### config.mk
export PLATFORM = asap7
export DESIGN_NAME = dual_grant_arbiter_flat
export DESIGN_NICKNAME = d
export VERILOG_FILES = /design/src/rtl/dual_grant_arbiter_pkg.sv /design/src/rtl/dual_grant_arbiter_if.sv /design/src/rtl/dual_grant_arbiter_pick.sv /design/src/rtl/dual_grant_arbiter.sv /design/src/flat_wrapper.sv
export SDC_FILE = /design/constraint.sdc
export NUM_CORES = 1
export LEC_CHECK = 0
export ABC_AREA = 1
export BUFFER_PORTS_ARGS = -buffer_cell BUFx2_ASAP7_75t_R
export CAP_MARGIN = 5
export CORE_UTILIZATION = 59
export CORNER = TC
export CTS_CLUSTER_SIZE = 8
export DETAILED_ROUTE_END_ITERATION = 7
export PLACE_DENSITY = 0.86
export SYNTH_ARGS = -nofsm -noshare
export SYNTH_HDL_FRONTEND = slang
export SYNTH_SLANG_ARGS = --single-unit
### constraint.sdc
# times in ps, capacitances in fF
create_clock -name clk -period 570 [get_ports clk]
set_clock_uncertainty 5 [all_clocks]
set_input_delay 0 -clock clk [delete_from_list [all_inputs] [get_ports clk]]
set_output_delay 0 -clock clk [all_outputs]
set_load 0.5 [all_outputs]
### src/rtl/dual_grant_arbiter_pkg.sv
// Shared constants, channel state type and helpers for the dual-grant arbiter.
// Requester count is fixed at 8 in this revision.
package dual_grant_pkg;

    localparam int N_REQ = 8;
    localparam int IDX_W = 3;

    typedef enum logic {
        CH_IDLE = 1'b0,
        CH_BUSY = 1'b1
    } ch_state_t;

    function automatic logic [N_REQ-1:0] onehot8(input logic [IDX_W-1:0] idx);
        return N_REQ'(1) << idx;
    endfunction

endpackage

### src/rtl/dual_grant_arbiter_if.sv
// Request/release/grant bundle between the requesters and the arbiter.
// The master side drives req/done; the slave (arbiter) drives the grant view.
interface dual_grant_arbiter_if;
    import dual_grant_pkg::*;

    logic [N_REQ-1:0] req;
    logic [1:0]       done;
    logic [1:0]       gnt_vld;
    logic [IDX_W-1:0] gnt_idx0;
    logic [IDX_W-1:0] gnt_idx1;
    logic [N_REQ-1:0] gnt_vec;
    logic             err;

    modport master (
        output req, done,
        input  gnt_vld, gnt_idx0, gnt_idx1, gnt_vec, err
    );

    modport slave (
        input  req, done,
        output gnt_vld, gnt_idx0, gnt_idx1, gnt_vec, err
    );

endinterface

### src/rtl/dual_grant_arbiter_pick.sv
// Two-level priority find over a circular search order that descends from 'start'.
// With rotate=0 the order is always 7..0.
module dual_priority_pick
    import dual_grant_pkg::*;
(
    input  logic [N_REQ-1:0] elig,
    input  logic [IDX_W-1:0] start,
    input  logic             rotate,
    output logic [IDX_W-1:0] win1,
    output logic             win1_vld,
    output logic [IDX_W-1:0] win2,
    output logic             win2_vld
);

    logic [IDX_W-1:0] eff_start;
    logic [IDX_W-1:0] shift;
    logic [N_REQ-1:0] rot;
    logic [N_REQ-1:0] rot2;
    logic [IDX_W-1:0] p1;
    logic [IDX_W-1:0] p2;

    // Rotate so that eff_start lands on bit 7; a plain highest-bit search then
    // walks the circular descending order, and adding 'shift' maps back.
    always_comb begin
        // NOTE: every always_comb output gets a default first so no path infers a latch.
        eff_start = rotate ? start : IDX_W'(N_REQ - 1);
        shift     = eff_start + IDX_W'(1);
        rot       = '0;
        p1        = '0;
        p2        = '0;
        win1_vld  = 1'b0;
        win2_vld  = 1'b0;
        for (int j = 0; j < N_REQ; j++) begin
            rot[j] = elig[IDX_W'(j) + shift];
        end
        for (int j = 0; j < N_REQ; j++) begin
            if (rot[j]) begin
                p1       = IDX_W'(j);
                win1_vld = 1'b1;
            end
        end
        rot2 = rot & ~onehot8(p1);
        for (int j = 0; j < N_REQ; j++) begin
            if (rot2[j]) begin
                p2       = IDX_W'(j);
                win2_vld = 1'b1;
            end
        end
        win1 = p1 + shift;
        win2 = p2 + shift;
    end

endmodule

### src/rtl/dual_grant_arbiter.sv
// Shares two service channels among 8 requesters; grants are registered and held
// until the owner pulses done. ROTATE selects fixed (7 high) or round-robin order.
module dual_grant_arbiter
    import dual_grant_pkg::*;
#(
    parameter int ROTATE = 0
) (
    input logic                clk,
    input logic                rst_n,
    dual_grant_arbiter_if.slave bus
);

    ch_state_t        ch_state [2];
    ch_state_t        ch_next  [2];
    logic [IDX_W-1:0] owner    [2];
    logic [IDX_W-1:0] gidx     [2];
    logic [IDX_W-1:0] last_ptr;
    logic             err_q;
    logic [1:0]       idle;
    logic [1:0]       grant;
    logic [N_REQ-1:0] vec;
    logic [IDX_W-1:0] win1, win2;
    logic             win1_vld, win2_vld;

    assign idle = {ch_state[1] == CH_IDLE, ch_state[0] == CH_IDLE};

    dual_priority_pick u_pick (
        .elig     (bus.req & ~vec),
        .start    (last_ptr - IDX_W'(1)),
        .rotate   (ROTATE != 0),
        .win1     (win1),
        .win1_vld (win1_vld),
        .win2     (win2),
        .win2_vld (win2_vld)
    );

    // Best winner goes to the lowest-numbered idle channel, runner-up to the other.
    always_comb begin
        grant   = 2'b00;
        gidx[0] = win1;
        gidx[1] = win1;
        case (idle)
            2'b11: begin
                grant   = {win2_vld, win1_vld};
                gidx[1] = win2;
            end
            2'b01:   grant = {1'b0, win1_vld};
            2'b10:   grant = {win1_vld, 1'b0};
            default: grant = 2'b00;
        endcase
    end

    always_comb begin
        for (int c = 0; c < 2; c++) begin
            ch_next[c] = ch_state[c];
            case (ch_state[c])
                CH_IDLE: if (grant[c])    ch_next[c] = CH_BUSY;
                CH_BUSY: if (bus.done[c]) ch_next[c] = CH_IDLE;
                default: ch_next[c] = CH_IDLE;
            endcase
        end
    end

    // NOTE: sequential state uses non-blocking assignments so all registers update together.
    always_ff @(posedge clk or negedge rst_n) begin
        if (!rst_n) begin
            for (int c = 0; c < 2; c++) begin
                ch_state[c] <= CH_IDLE;
                owner[c]    <= '0;
            end
            last_ptr <= '0;
            err_q    <= 1'b0;
        end else begin
            for (int c = 0; c < 2; c++) begin
                ch_state[c] <= ch_next[c];
                if (grant[c]) owner[c] <= gidx[c];
            end
            if (grant == 2'b11)  last_ptr <= win2;
            else if (|grant)     last_ptr <= win1;
            err_q <= err_q | (|(bus.done & idle));
        end
    end

    always_comb begin
        vec = '0;
        for (int c = 0; c < 2; c++) begin
            if (ch_state[c] == CH_BUSY) vec |= onehot8(owner[c]);
        end
    end

    assign bus.gnt_vld  = ~idle;
    assign bus.gnt_idx0 = owner[0];
    assign bus.gnt_idx1 = owner[1];
    assign bus.gnt_vec  = vec;
    assign bus.err      = err_q;

endmodule

### src/flat_wrapper.sv
// flat-port wrapper written by rule: the top's interface ports become plain ports
module dual_grant_arbiter_flat import dual_grant_pkg::*;
#(
    parameter int ROTATE = 0
)
  (clk, rst_n, bus_req, bus_done, bus_gnt_vld, bus_gnt_idx0, bus_gnt_idx1, bus_gnt_vec, bus_err);
  dual_grant_arbiter_if bus_i ();
  input logic clk;
  input logic rst_n;
  input wire logic [$bits(bus_i.req)-1:0] bus_req;
  input wire logic [$bits(bus_i.done)-1:0] bus_done;
  output wire logic [$bits(bus_i.gnt_vld)-1:0] bus_gnt_vld;
  output wire logic [$bits(bus_i.gnt_idx0)-1:0] bus_gnt_idx0;
  output wire logic [$bits(bus_i.gnt_idx1)-1:0] bus_gnt_idx1;
  output wire logic [$bits(bus_i.gnt_vec)-1:0] bus_gnt_vec;
  output wire logic [$bits(bus_i.err)-1:0] bus_err;
  assign bus_i.req = bus_req;
  assign bus_i.done = bus_done;
  assign bus_gnt_vld = bus_i.gnt_vld;
  assign bus_gnt_idx0 = bus_i.gnt_idx0;
  assign bus_gnt_idx1 = bus_i.gnt_idx1;
  assign bus_gnt_vec = bus_i.gnt_vec;
  assign bus_err = bus_i.err;
  dual_grant_arbiter #(.ROTATE(ROTATE)) u_core (.clk(clk), .rst_n(rst_n), .bus(bus_i));
endmodule
==> results of run 1 <==
-- state kept, by name, indices dropped and copies added, names as in the netlist --
name	cells
u_core.bus.err	1
u_core.bus.gnt_idx1	3
u_core.bus.gnt_idx0	3
u_core.ch_state	2
-- Yosys cell counts, types with 2 or more instances --
| cell | instances | area [um^2] |
|---|---|---|
| NOR2x2 | 2 | 0.2916 |
| INVx3 | 3 | 0.2187 |
| NAND2x1 | 34 | 2.974 |
| AO21x1 | 3 | 0.2624 |
| DFFASRHQNx1 | 9 | 3.412 |
| NOR2x1 | 18 | 1.575 |
| NAND3x1 | 8 | 1.283 |
| OA21x2 | 3 | 0.3062 |
| OAI21x1 | 18 | 2.100 |
| AOI21x1 | 9 | 1.050 |
| AND2x2 | 6 | 0.5249 |
| INVx1 | 23 | 1.006 |
| NOR3x1 | 2 | 0.3208 |
| INVx2 | 4 | 0.2333 |
-- kinds of logic after synthesis --
kind of cell | after synthesis | share of synthesized area
buffers and inverters | 33 | 0.1049
other | 1 | 0.002538
DFF | 9 | 0.1980
and+or+nand+nor | 74 | 0.4518
AOI/OAI and AO/OA | 36 | 0.2428
-- power breakdown --
part	total, mW	internal, mW	switching [mW]	leakage, nW
clock	0.0137	0.00708	0.00659	0.273
sequential	0.0540	0.0322	0.0218	1.69
combinational	0.165	0.0630	0.102	12.0
-- final timing paths --
path | start | to | slack [ps] | depth (start not counted)
max in group asynchronous | rst_n | u_core.bus.gnt_idx1[1] | 528 | 5
min | bus_done[1] | u_core.bus.err | 3 | 3
min reg2reg | u_core.bus.err | u_core.bus.err | 68 | 2
max | u_core.ch_state[0] | u_core.ch_state[0] | 165 | 10
min in group asynchronous | rst_n | u_core.bus.gnt_idx0[1] | 14 | 5
max reg2reg | u_core.ch_state[0] | u_core.ch_state[0] | 165 | 10
-- timing repair --
| action | CTS | global route |
|---|---|---|
| setup buffers | 0 | 0 |
| hold endpoints to repair | 12 | 0 |
| hold buffers | 9 | 0 |
-- stage by stage --
| stage | cell area, um^2 | util | worst slack, ps |
|---|---|---|---|
| 2_1_floorplan | 17.58 | - | 214.8 |
| 3_3_place_gp | 20.38 | 0.7432 | 182.1 |
| 3_5_place_dp | 20.38 | 0.7432 | 173.8 |
| 4_1_cts | 21.33 | 0.7778 | 168.7 |
| 5_1_grt | 21.33 | 0.7778 | 152.6 |
| 6_report | 21.33 | 0.7778 | 165.3 |
-- worst register-to-register path: cells and delay by family (launching register included) --
kind,cells,stage delay (ps)
AND/OR/NAND/NOR,5,161
buffers and inverters,1,23
flip-flops,1,101
AO/OA/AOI/OAI,4,101
-- area by class of cell --
| cell class | count | area (um^2) | share of cell area |
|---|---|---|---|
| Clock buffer | 4 | 0.2916 | 0.01367 |
| Inverter | 30 | 1.458 | 0.06835 |
| Multi-Input combinational cell | 110 | 11.97 | 0.5612 |
| Sequential cell | 9 | 3.412 | 0.1599 |
| Tap cell | 38 | 1.108 | 0.05195 |
| Tie cell | 9 | 0.3937 | 0.01846 |
| Timing Repair Buffer | 37 | 2.697 | 0.1265 |
-- metal layers --
metal | track usage | wire (um) | vias to the layer above
M1 | - | - | 559
M2 | 0.1955 | 113 | 692
M3 | 0.1819 | 174 | 88
M4 | 0.02953 | 47 | 14
M5 | 0.02773 | 12 | 0
M6 | 0 | 0 | 0
M7 | 0 | 0 | -
==> impl_metrics.tcl, run 1 <==
set metrics [dict create \
    finalMaxSlewViolations 0 \
    tns_ps 0 \
    critPathKind "reg2reg" \
    drive_gt1_frac 0.3116 \
    num_vias 1353 \
    synth_warnings 1 \
    fin_crit_sh 0.7099 \
    grt-ovfl-total 0 \
    portBuffers 28 \
    cts_buffer_depth 2 \
    clock_latency_ps 39 \
    grt_usage 0.08910 \
    drt-pass1-iter-count 4 \
    wire_per_inst_um 1.468 \
    cp_num_buf_inv 1 \
    cts.sinks 9 \
    critPathSlowestCell "DFFASRHQNx1" \
    synthArstFlopShare 1.000 \
    tightest_slew_ps 103.6 \
    hpwl_um 299.3 \
    worstHoldPathType "in2reg" \
    slew_headroom 0.6762 \
    worst_path_dominant_cell_family "simple AND/OR/NAND/NOR gates" \
    crit_chain "NOR2x1 > NAND2x1 > NAND3x2 > OAI21x1 > NOR3x1 > NAND2x1 > OA21x2 > OAI21x1 > OAI21x1 > BUFx2" \
    path_common_cell "OAI21x1" \
    power_mw 0.2324 \
    arrival_ps 424 \
    maxCapViolCount 0 \
    start_util 0.6284 \
    holdWs_ps 2.939 \
    n_fill_cell 156 \
    ir_drop_mv 6.026 \
    run_status "complete, no violations" \
    die_y_um 7.404 \
    htree_levels 1 \
    worstSetupStartpointType "flip-flop" \
    p_per_area_nw_per_um2 10900 \
    routed_wl_um 348 \
    hold_viol 0 \
    grt_pass1_wl_um 593 \
    worstPathRequired_ps 589 \
    cts_made_buffers 3 \
    drt_iter0_drc 19 \
    ant_nets 0 \
    rsz0062_at_grt "no" \
    layout_common_cells "BUFx2, NAND2x1, INVx1" \
    routed_via_density 5.709 \
    die-area_um2 54.82 \
    diodes 0 \
    core_area_um2 27.43 \
    setup_viol 0 \
    gp_congestion 0.5428 \
    syn_area_per_cell_um2 0.1126 \
    end_kind "flip-flop" \
    row_count 19 \
    clkTransAtPathRegs_ps 17 \
    path_max_fanout 8 \
    critPathMaxStageDelay_ps 101 \
    dpl.cell_count 224 \
    fin_cells 237 \
    fin_nets 212 \
    fmax_mhz 2471 \
    netlist_area_um2 17.23 \
    ys_ff_latch 9 \
    syn_to_final_growth_pct 23.77 \
    cts_tree "built" \
    fin_crit_ps 404.7 \
    ioPinCount 29 \
    syn_inst 153 \
    grt_max_degree 10 \
    synth-main-ff-cell "DFFASRHQNx1" \
    ys_seq_area_frac 0.1980 \
    die_x_um 7.404 \
    first_global_vias 1363 \
    final_common_cell "BUFx2" \
    cts_resized 0 \
    synth.distinct_cells 25 \
    p_leak_nw 14.01 \
    cts_root_buffer "BUFx2" \
    drc 0 \
]
Power figures use the tool's default switching activity.
==> inputs of run 2 (changes only) <==
- CORE_UTILIZATION: 59 -> 55
- PLACE_DENSITY: 0.86 -> 0.81
- clock period: 570 -> 400 ps (I/O delays scaled with it)
==> run 2 against run 1 <==
  * Clock power up 42%
  * Combinational power up 55%
  * Worst hold slack worse by 0.66 ps
  * Cell area up 2.6%
  * Highest routed layer unchanged
==> impl_metrics.tcl, run 2 (same netlist as run 1, synthesis figures left out) <==
set metrics [dict create \
    slew_headroom 0.7756 \
    cts_buffer_depth 2 \
    cts.sinks 9 \
    drt_iter0_drc 33 \
    run_status "complete, no violations" \
    maxCapViolCount 0 \
    p_sw_frac 0.5484 \
    die-area_um2 57.71 \
    cts_root_buffer "BUFx2" \
    grt_usage 0.08062 \
    routed_wl_um 372 \
    htree_levels 1 \
    drive_gt1_frac 0.3284 \
    place_ws_ps 12.09 \
    p_clk_frac 0.056 \
    fin_util 0.7286 \
    num_vias 1461 \
    worstPathRequired_ps 416 \
    power_mw 0.3444 \
    die_x_um 7.597 \
    core_area_um2 30.03 \
    reg2reg_setup_slack_ps 13 \
    cts_tree "built" \
    row_count 20 \
    final_common_cell "BUFx2" \
    worstSetupStartpointType "flip-flop" \
    path_max_fanout 6 \
    drc 0 \
    ant_nets 0 \
    diodes 0 \
    fin_cells 244 \
    portBuffers 28 \
    clkTransAtPathRegs_ps 18 \
    grt-ovfl-total 0 \
    fin_ws_ps 13.39 \
    routed_via_density 5.988 \
    fmax_mhz 2587 \
    critPathKind "reg2reg" \
    setup_viol 0 \
    finalMaxSlewViolations 0 \
    worstHoldPathType "in2reg" \
    grt_max_degree 10 \
    p_leak_nw 14.64 \
    hold_viol 0 \
    first_global_vias 1353 \
    dpl.cell_count 229 \
    gp_congestion 0.5280 \
    end_kind "flip-flop" \
    ir_drop_mv 9.238 \
    tightest_slew_ps 71.82 \
    wire_per_inst_um 1.525 \
    arrival_ps 403 \
    clock_latency_ps 39 \
    p_per_area_nw_per_um2 15740 \
    layout_common_cells "BUFx2, NAND2x1, INVx1" \
    ioPinCount 29 \
    drt-pass1-iter-count 2 \
    p_seq_frac 0.200 \
    p_int_mw 0.1555 \
    p_comb_frac 0.744 \
    syn_to_final_growth_pct 26.99 \
    hpwl_um 316.9 \
    p_switching_mw 0.1889 \
    grt_pass1_wl_um 613 \
    cts_made_buffers 3 \
    fin_crit_sh 0.9665 \
    die_y_um 7.597 \
    start_util 0.5738 \
    fin_crit_ps 386.6 \
    fin_nets 217 \
]
==> run 2: changes by cell type in the layout (fill, tap and decap cells not counted), sizes merged <==
cell and change:
BUF +5
==> run 2: worst paths after layout <==
path | depth (start not counted) | to | from
min in group asynchronous | 5 | u_core.bus.gnt_idx0[1] | rst_n
worst max register to register | 11 | u_core.bus.gnt_idx1[0] | u_core.ch_state[1]
worst min-delay path | 3 | u_core.bus.err | bus_done[1]
worst max-delay path | 11 | u_core.bus.gnt_idx1[0] | u_core.ch_state[1]
worst min register to register | 2 | u_core.bus.err | u_core.bus.err
max in group asynchronous | 5 | u_core.bus.gnt_idx1[0] | rst_n
==> run 2: critical path, stage by stage, from the launching register on <==
cell         delay (ps)
DFFASRHQNx1          86
NOR2x2               28
NAND2x1              19
NAND3x1              26
OAI21x1              35
NOR2x1               31
NOR2x1               23
INVx1                22
OAI21x1              16
OAI21x1              39
NOR2x1               23
AOI21x1              14
==> run 2: power by group through the flow <==
| stage | clock [mW] | combinational [mW] | sequential [mW] |
|---|---|---|---|
| global placement | 0 | 0.241 | 0.0722 |
| global route | 0.0208 | 0.269 | 0.0696 |
| floorplan | 0 | 0.207 | 0.0623 |
| detailed placement | 0 | 0.243 | 0.0727 |
| finish | 0.0194 | 0.256 | 0.0688 |
| CTS | 0.0192 | 0.247 | 0.0720 |
==> run 2: metal layers <==
layer,wire length (um),GRT usage
M7,0,0
M6,0,0
M5,12,0.01601
M4,36,0.02423
M3,188,0.1705
M2,134,0.1803
==> run 2: area by class of cell <==
cell class | count | area (um^2)
flip-flops and latches | 9 | 3.412
multi-input cells | 110 | 11.97
inverters | 30 | 1.458
clock buffers | 4 | 0.2916
repair buffers | 42 | 3.193
fillers | 152 | 8.150
tie cells | 9 | 0.3937
well taps | 40 | 1.166
==> run 2: timing repair <==
item | 4_1_cts | 5_1_grt
endpoints found under the hold margin | 12 | 0
hold buffers | 9 | 0
setup buffers | 0 | 2
resized for setup | 0 | 0
setup endpoints to repair | 0 | 3
==> run 2: metrics by stage <==
step / cell area [um^2] / TNS, ps / hold slack [ps]
after floorplan: 17.58 / 0 / -26.16
after global placement: 20.70 / 0 / -3.892
after detailed placement: 20.70 / 0 / -3.540
after CTS: 21.65 / 0 / 2.622
after global routing: 21.88 / -0.4488 / 0.08325
final: 21.88 / 0 / 2.280
==> inputs of run 3 (changes only) <==
- ABC_AREA: 1 -> 0
- CORE_UTILIZATION: 55 -> 52
- CTS_CLUSTER_DIAMETER: not set -> 25
- PLACE_DENSITY: 0.81 -> 0.8
==> run 3 against run 2 <==
  * Critical path type unchanged
  * Combinational power shrank 16%
  * Clock power is essentially flat
  * Via count shrank 8.2%
  * Global-route usage grew 0.24 points
  * Worst hold slack gained 0.32 ps
  * First-iteration DRC count shrank 3.0%
  * Critical endpoint is now u_core.bus.gnt_idx1[2]
  * Area after synthesis shrank 24%
  * Non-clock buffer count grew 7
  * Register-to-register slack lost 3 ps
  * Synthesized cell count shrank 27%
  * Cell area shrank 16%
  * Setup slack lost 3.4 ps
==> impl_metrics.tcl, run 3 <==
set metrics [dict create \
    run_status "complete, no violations" \
    tightest_slew_ps 67.32 \
    fin_crit_ps 390.0 \
    ys_seq_area_frac 0.2597 \
    grt_usage 0.08301 \
    routed_via_density 6.478 \
    n_fill_cell 139 \
    critPathKind "reg2reg" \
    syn_to_final_growth_pct 39.62 \
    hold_viol 0 \
    drt_iter0_drc 32 \
    yosys-top-cells-area "DFFASRHQNx1, OA21x2, INVx1, AND2x2, AND4x1" \
    rsz0062_at_grt "no" \
    slew_headroom 0.7896 \
    grt_pass1_wl_um 529 \
    hpwl_um 263.2 \
    fin_nets 184 \
    tns_ps 0 \
    yosys.area.top_type_share 0.2597 \
    syn_area_per_cell_um2 0.1173 \
    clock_latency_ps 39 \
    core_area_um2 24.14 \
    die_x_um 7.026 \
    cts_resized 0 \
    path_max_fanout 7 \
    ys_ff_latch 9 \
    fin_util 0.7597 \
    p_per_area_nw_per_um2 16130 \
    p_leak_nw 13.75 \
    setup_viol 0 \
    clkTransAtPathRegs_ps 18 \
    arrival_ps 421 \
    drt-pass1-iter-count 2 \
    drc 0 \
    synth.distinct_cells 30 \
    syn_inst 112 \
    synthArstFlopShare 1.000 \
    synth_top_cells_by_count "INVx1, DFFASRHQNx1, OA21x2" \
    maxCapViolCount 0 \
    wl_m3_um 179 \
    cts_made_buffers 3 \
    die-area_um2 49.36 \
    synth_top_area_cell "DFFASRHQNx1" \
    synth-main-ff-cell "DFFASRHQNx1" \
    htree_levels 1 \
    first_global_vias 1243 \
    grt_max_degree 10 \
    cts_tree "built" \
    ir_drop_mv 5.457 \
    fin_crit_sh 0.9750 \
    worstHoldPathType "in2reg" \
    gp_congestion 0.4804 \
    finalMaxSlewViolations 0 \
    end_kind "flip-flop" \
    row_count 18 \
    final_common_cell "BUFx2" \
    cts_buffer_depth 2 \
    synth.most_common_cell "INVx1" \
    wire_per_inst_um 1.628 \
    die_y_um 7.026 \
    worstSetupStartpointType "flip-flop" \
    grt-ovfl-total 0 \
    synth_warnings 1 \
    cts.sinks 9 \
    routed_wl_um 337 \
    ant_nets 0 \
    ioPinCount 29 \
    netlist_area_um2 13.14 \
    worstPathRequired_ps 431 \
    fmax_mhz 2564 \
    start_util 0.5441 \
    diodes 0 \
    drive_gt1_frac 0.4971 \
    wl_m2_um 108 \
    cts_root_buffer "BUFx2" \
    num_vias 1341 \
    portBuffers 28 \
    layout_common_cells "BUFx2, INVx1, BUFx3" \
    routed-wl-m4_um 35 \
]
[run 3: cell families after synthesis]
family	share of synthesized area
buffers and inverters	0.07769
and+or+nand+nor	0.3574
adders and majority gates	0.02997
AOI/OAI and AO/OA	0.2719
other	0.003330
DFF	0.2597
[run 3: what timing repair did]
action,CTS,global route
setup buffers,0,6
endpoints found under the setup margin,0,3
hold buffers,10,0
endpoints found under the hold margin,12,0
[run 3: final timing paths]
check / from / endpoint / slack (ps) / depth (start not counted)
worst min-delay path: bus_done[1] / u_core.bus.err / 3 / 3
min in group asynchronous: rst_n / u_core.ch_state[0] / 13 / 5
worst max register to register: u_core.bus.gnt_idx1[0] / u_core.bus.gnt_idx1[2] / 10 / 9
worst min register to register: u_core.bus.err / u_core.bus.err / 70 / 2
max in group asynchronous: rst_n / u_core.bus.gnt_idx0[0] / 359 / 5
worst max-delay path: u_core.bus.gnt_idx1[0] / u_core.bus.gnt_idx1[2] / 10 / 9
[run 3: metrics by stage]
step	instance area, um^2	setup WS, ps	power [mW]	std cells	hold WS, ps
5_1_grt	18.34	0.1365	0.3070	207	0.4427
2_1_floorplan	13.49	6.597	0.2095	120	-26.16
3_5_place_dp	16.80	7.975	0.2584	187	-4.094
6_report	18.34	9.993	0.2959	207	2.596
4_1_cts	17.82	6.097	0.2815	201	1.525
3_3_place_gp	16.80	12.95	0.2559	187	-4.259
[run 3: power by group]
part,internal [mW],leakage (nW),switching (mW)
clock,0.0101,0.273,0.00898
combinational,0.111,11.8,0.105
sequential,0.0448,1.72,0.0160
total,0.166,13.7,0.130
[run 3: worst max-delay path: stages, from the launching register on]
cell	delay [ps]
DFFASRHQNx1	81
OR4x1	47
AND3x1	24
AO21x2	36
OR3x2	39
MAJx2	27
OR4x1	40
OAI21x1	36
NOR2x1	22
AO21x2	27
[run 3: area by class of cell]
cell class / instances / area [um^2] / share of cell area
tie cells: 9 / 0.3937 / 0.02146
clock buffers: 4 / 0.2916 / 0.01590
flip-flops and latches: 9 / 3.412 / 0.1860
repair buffers: 49 / 3.732 / 0.2035
inverters: 18 / 0.8019 / 0.04372
well taps: 36 / 1.050 / 0.05723
multi-input cells: 82 / 8.661 / 0.4722
[run 3: per-layer routing]
metal | track usage | vias up | share of wire
M3 | 0.1856 | 105 | 0.53
M2 | 0.1663 | 703 | 0.32
M1 | - | 511 | -
M6 | 0 | 0 | 0
M5 | 0.02498 | 0 | 0.039
M7 | 0 | - | 0
M4 | 0.02527 | 22 | 0.10
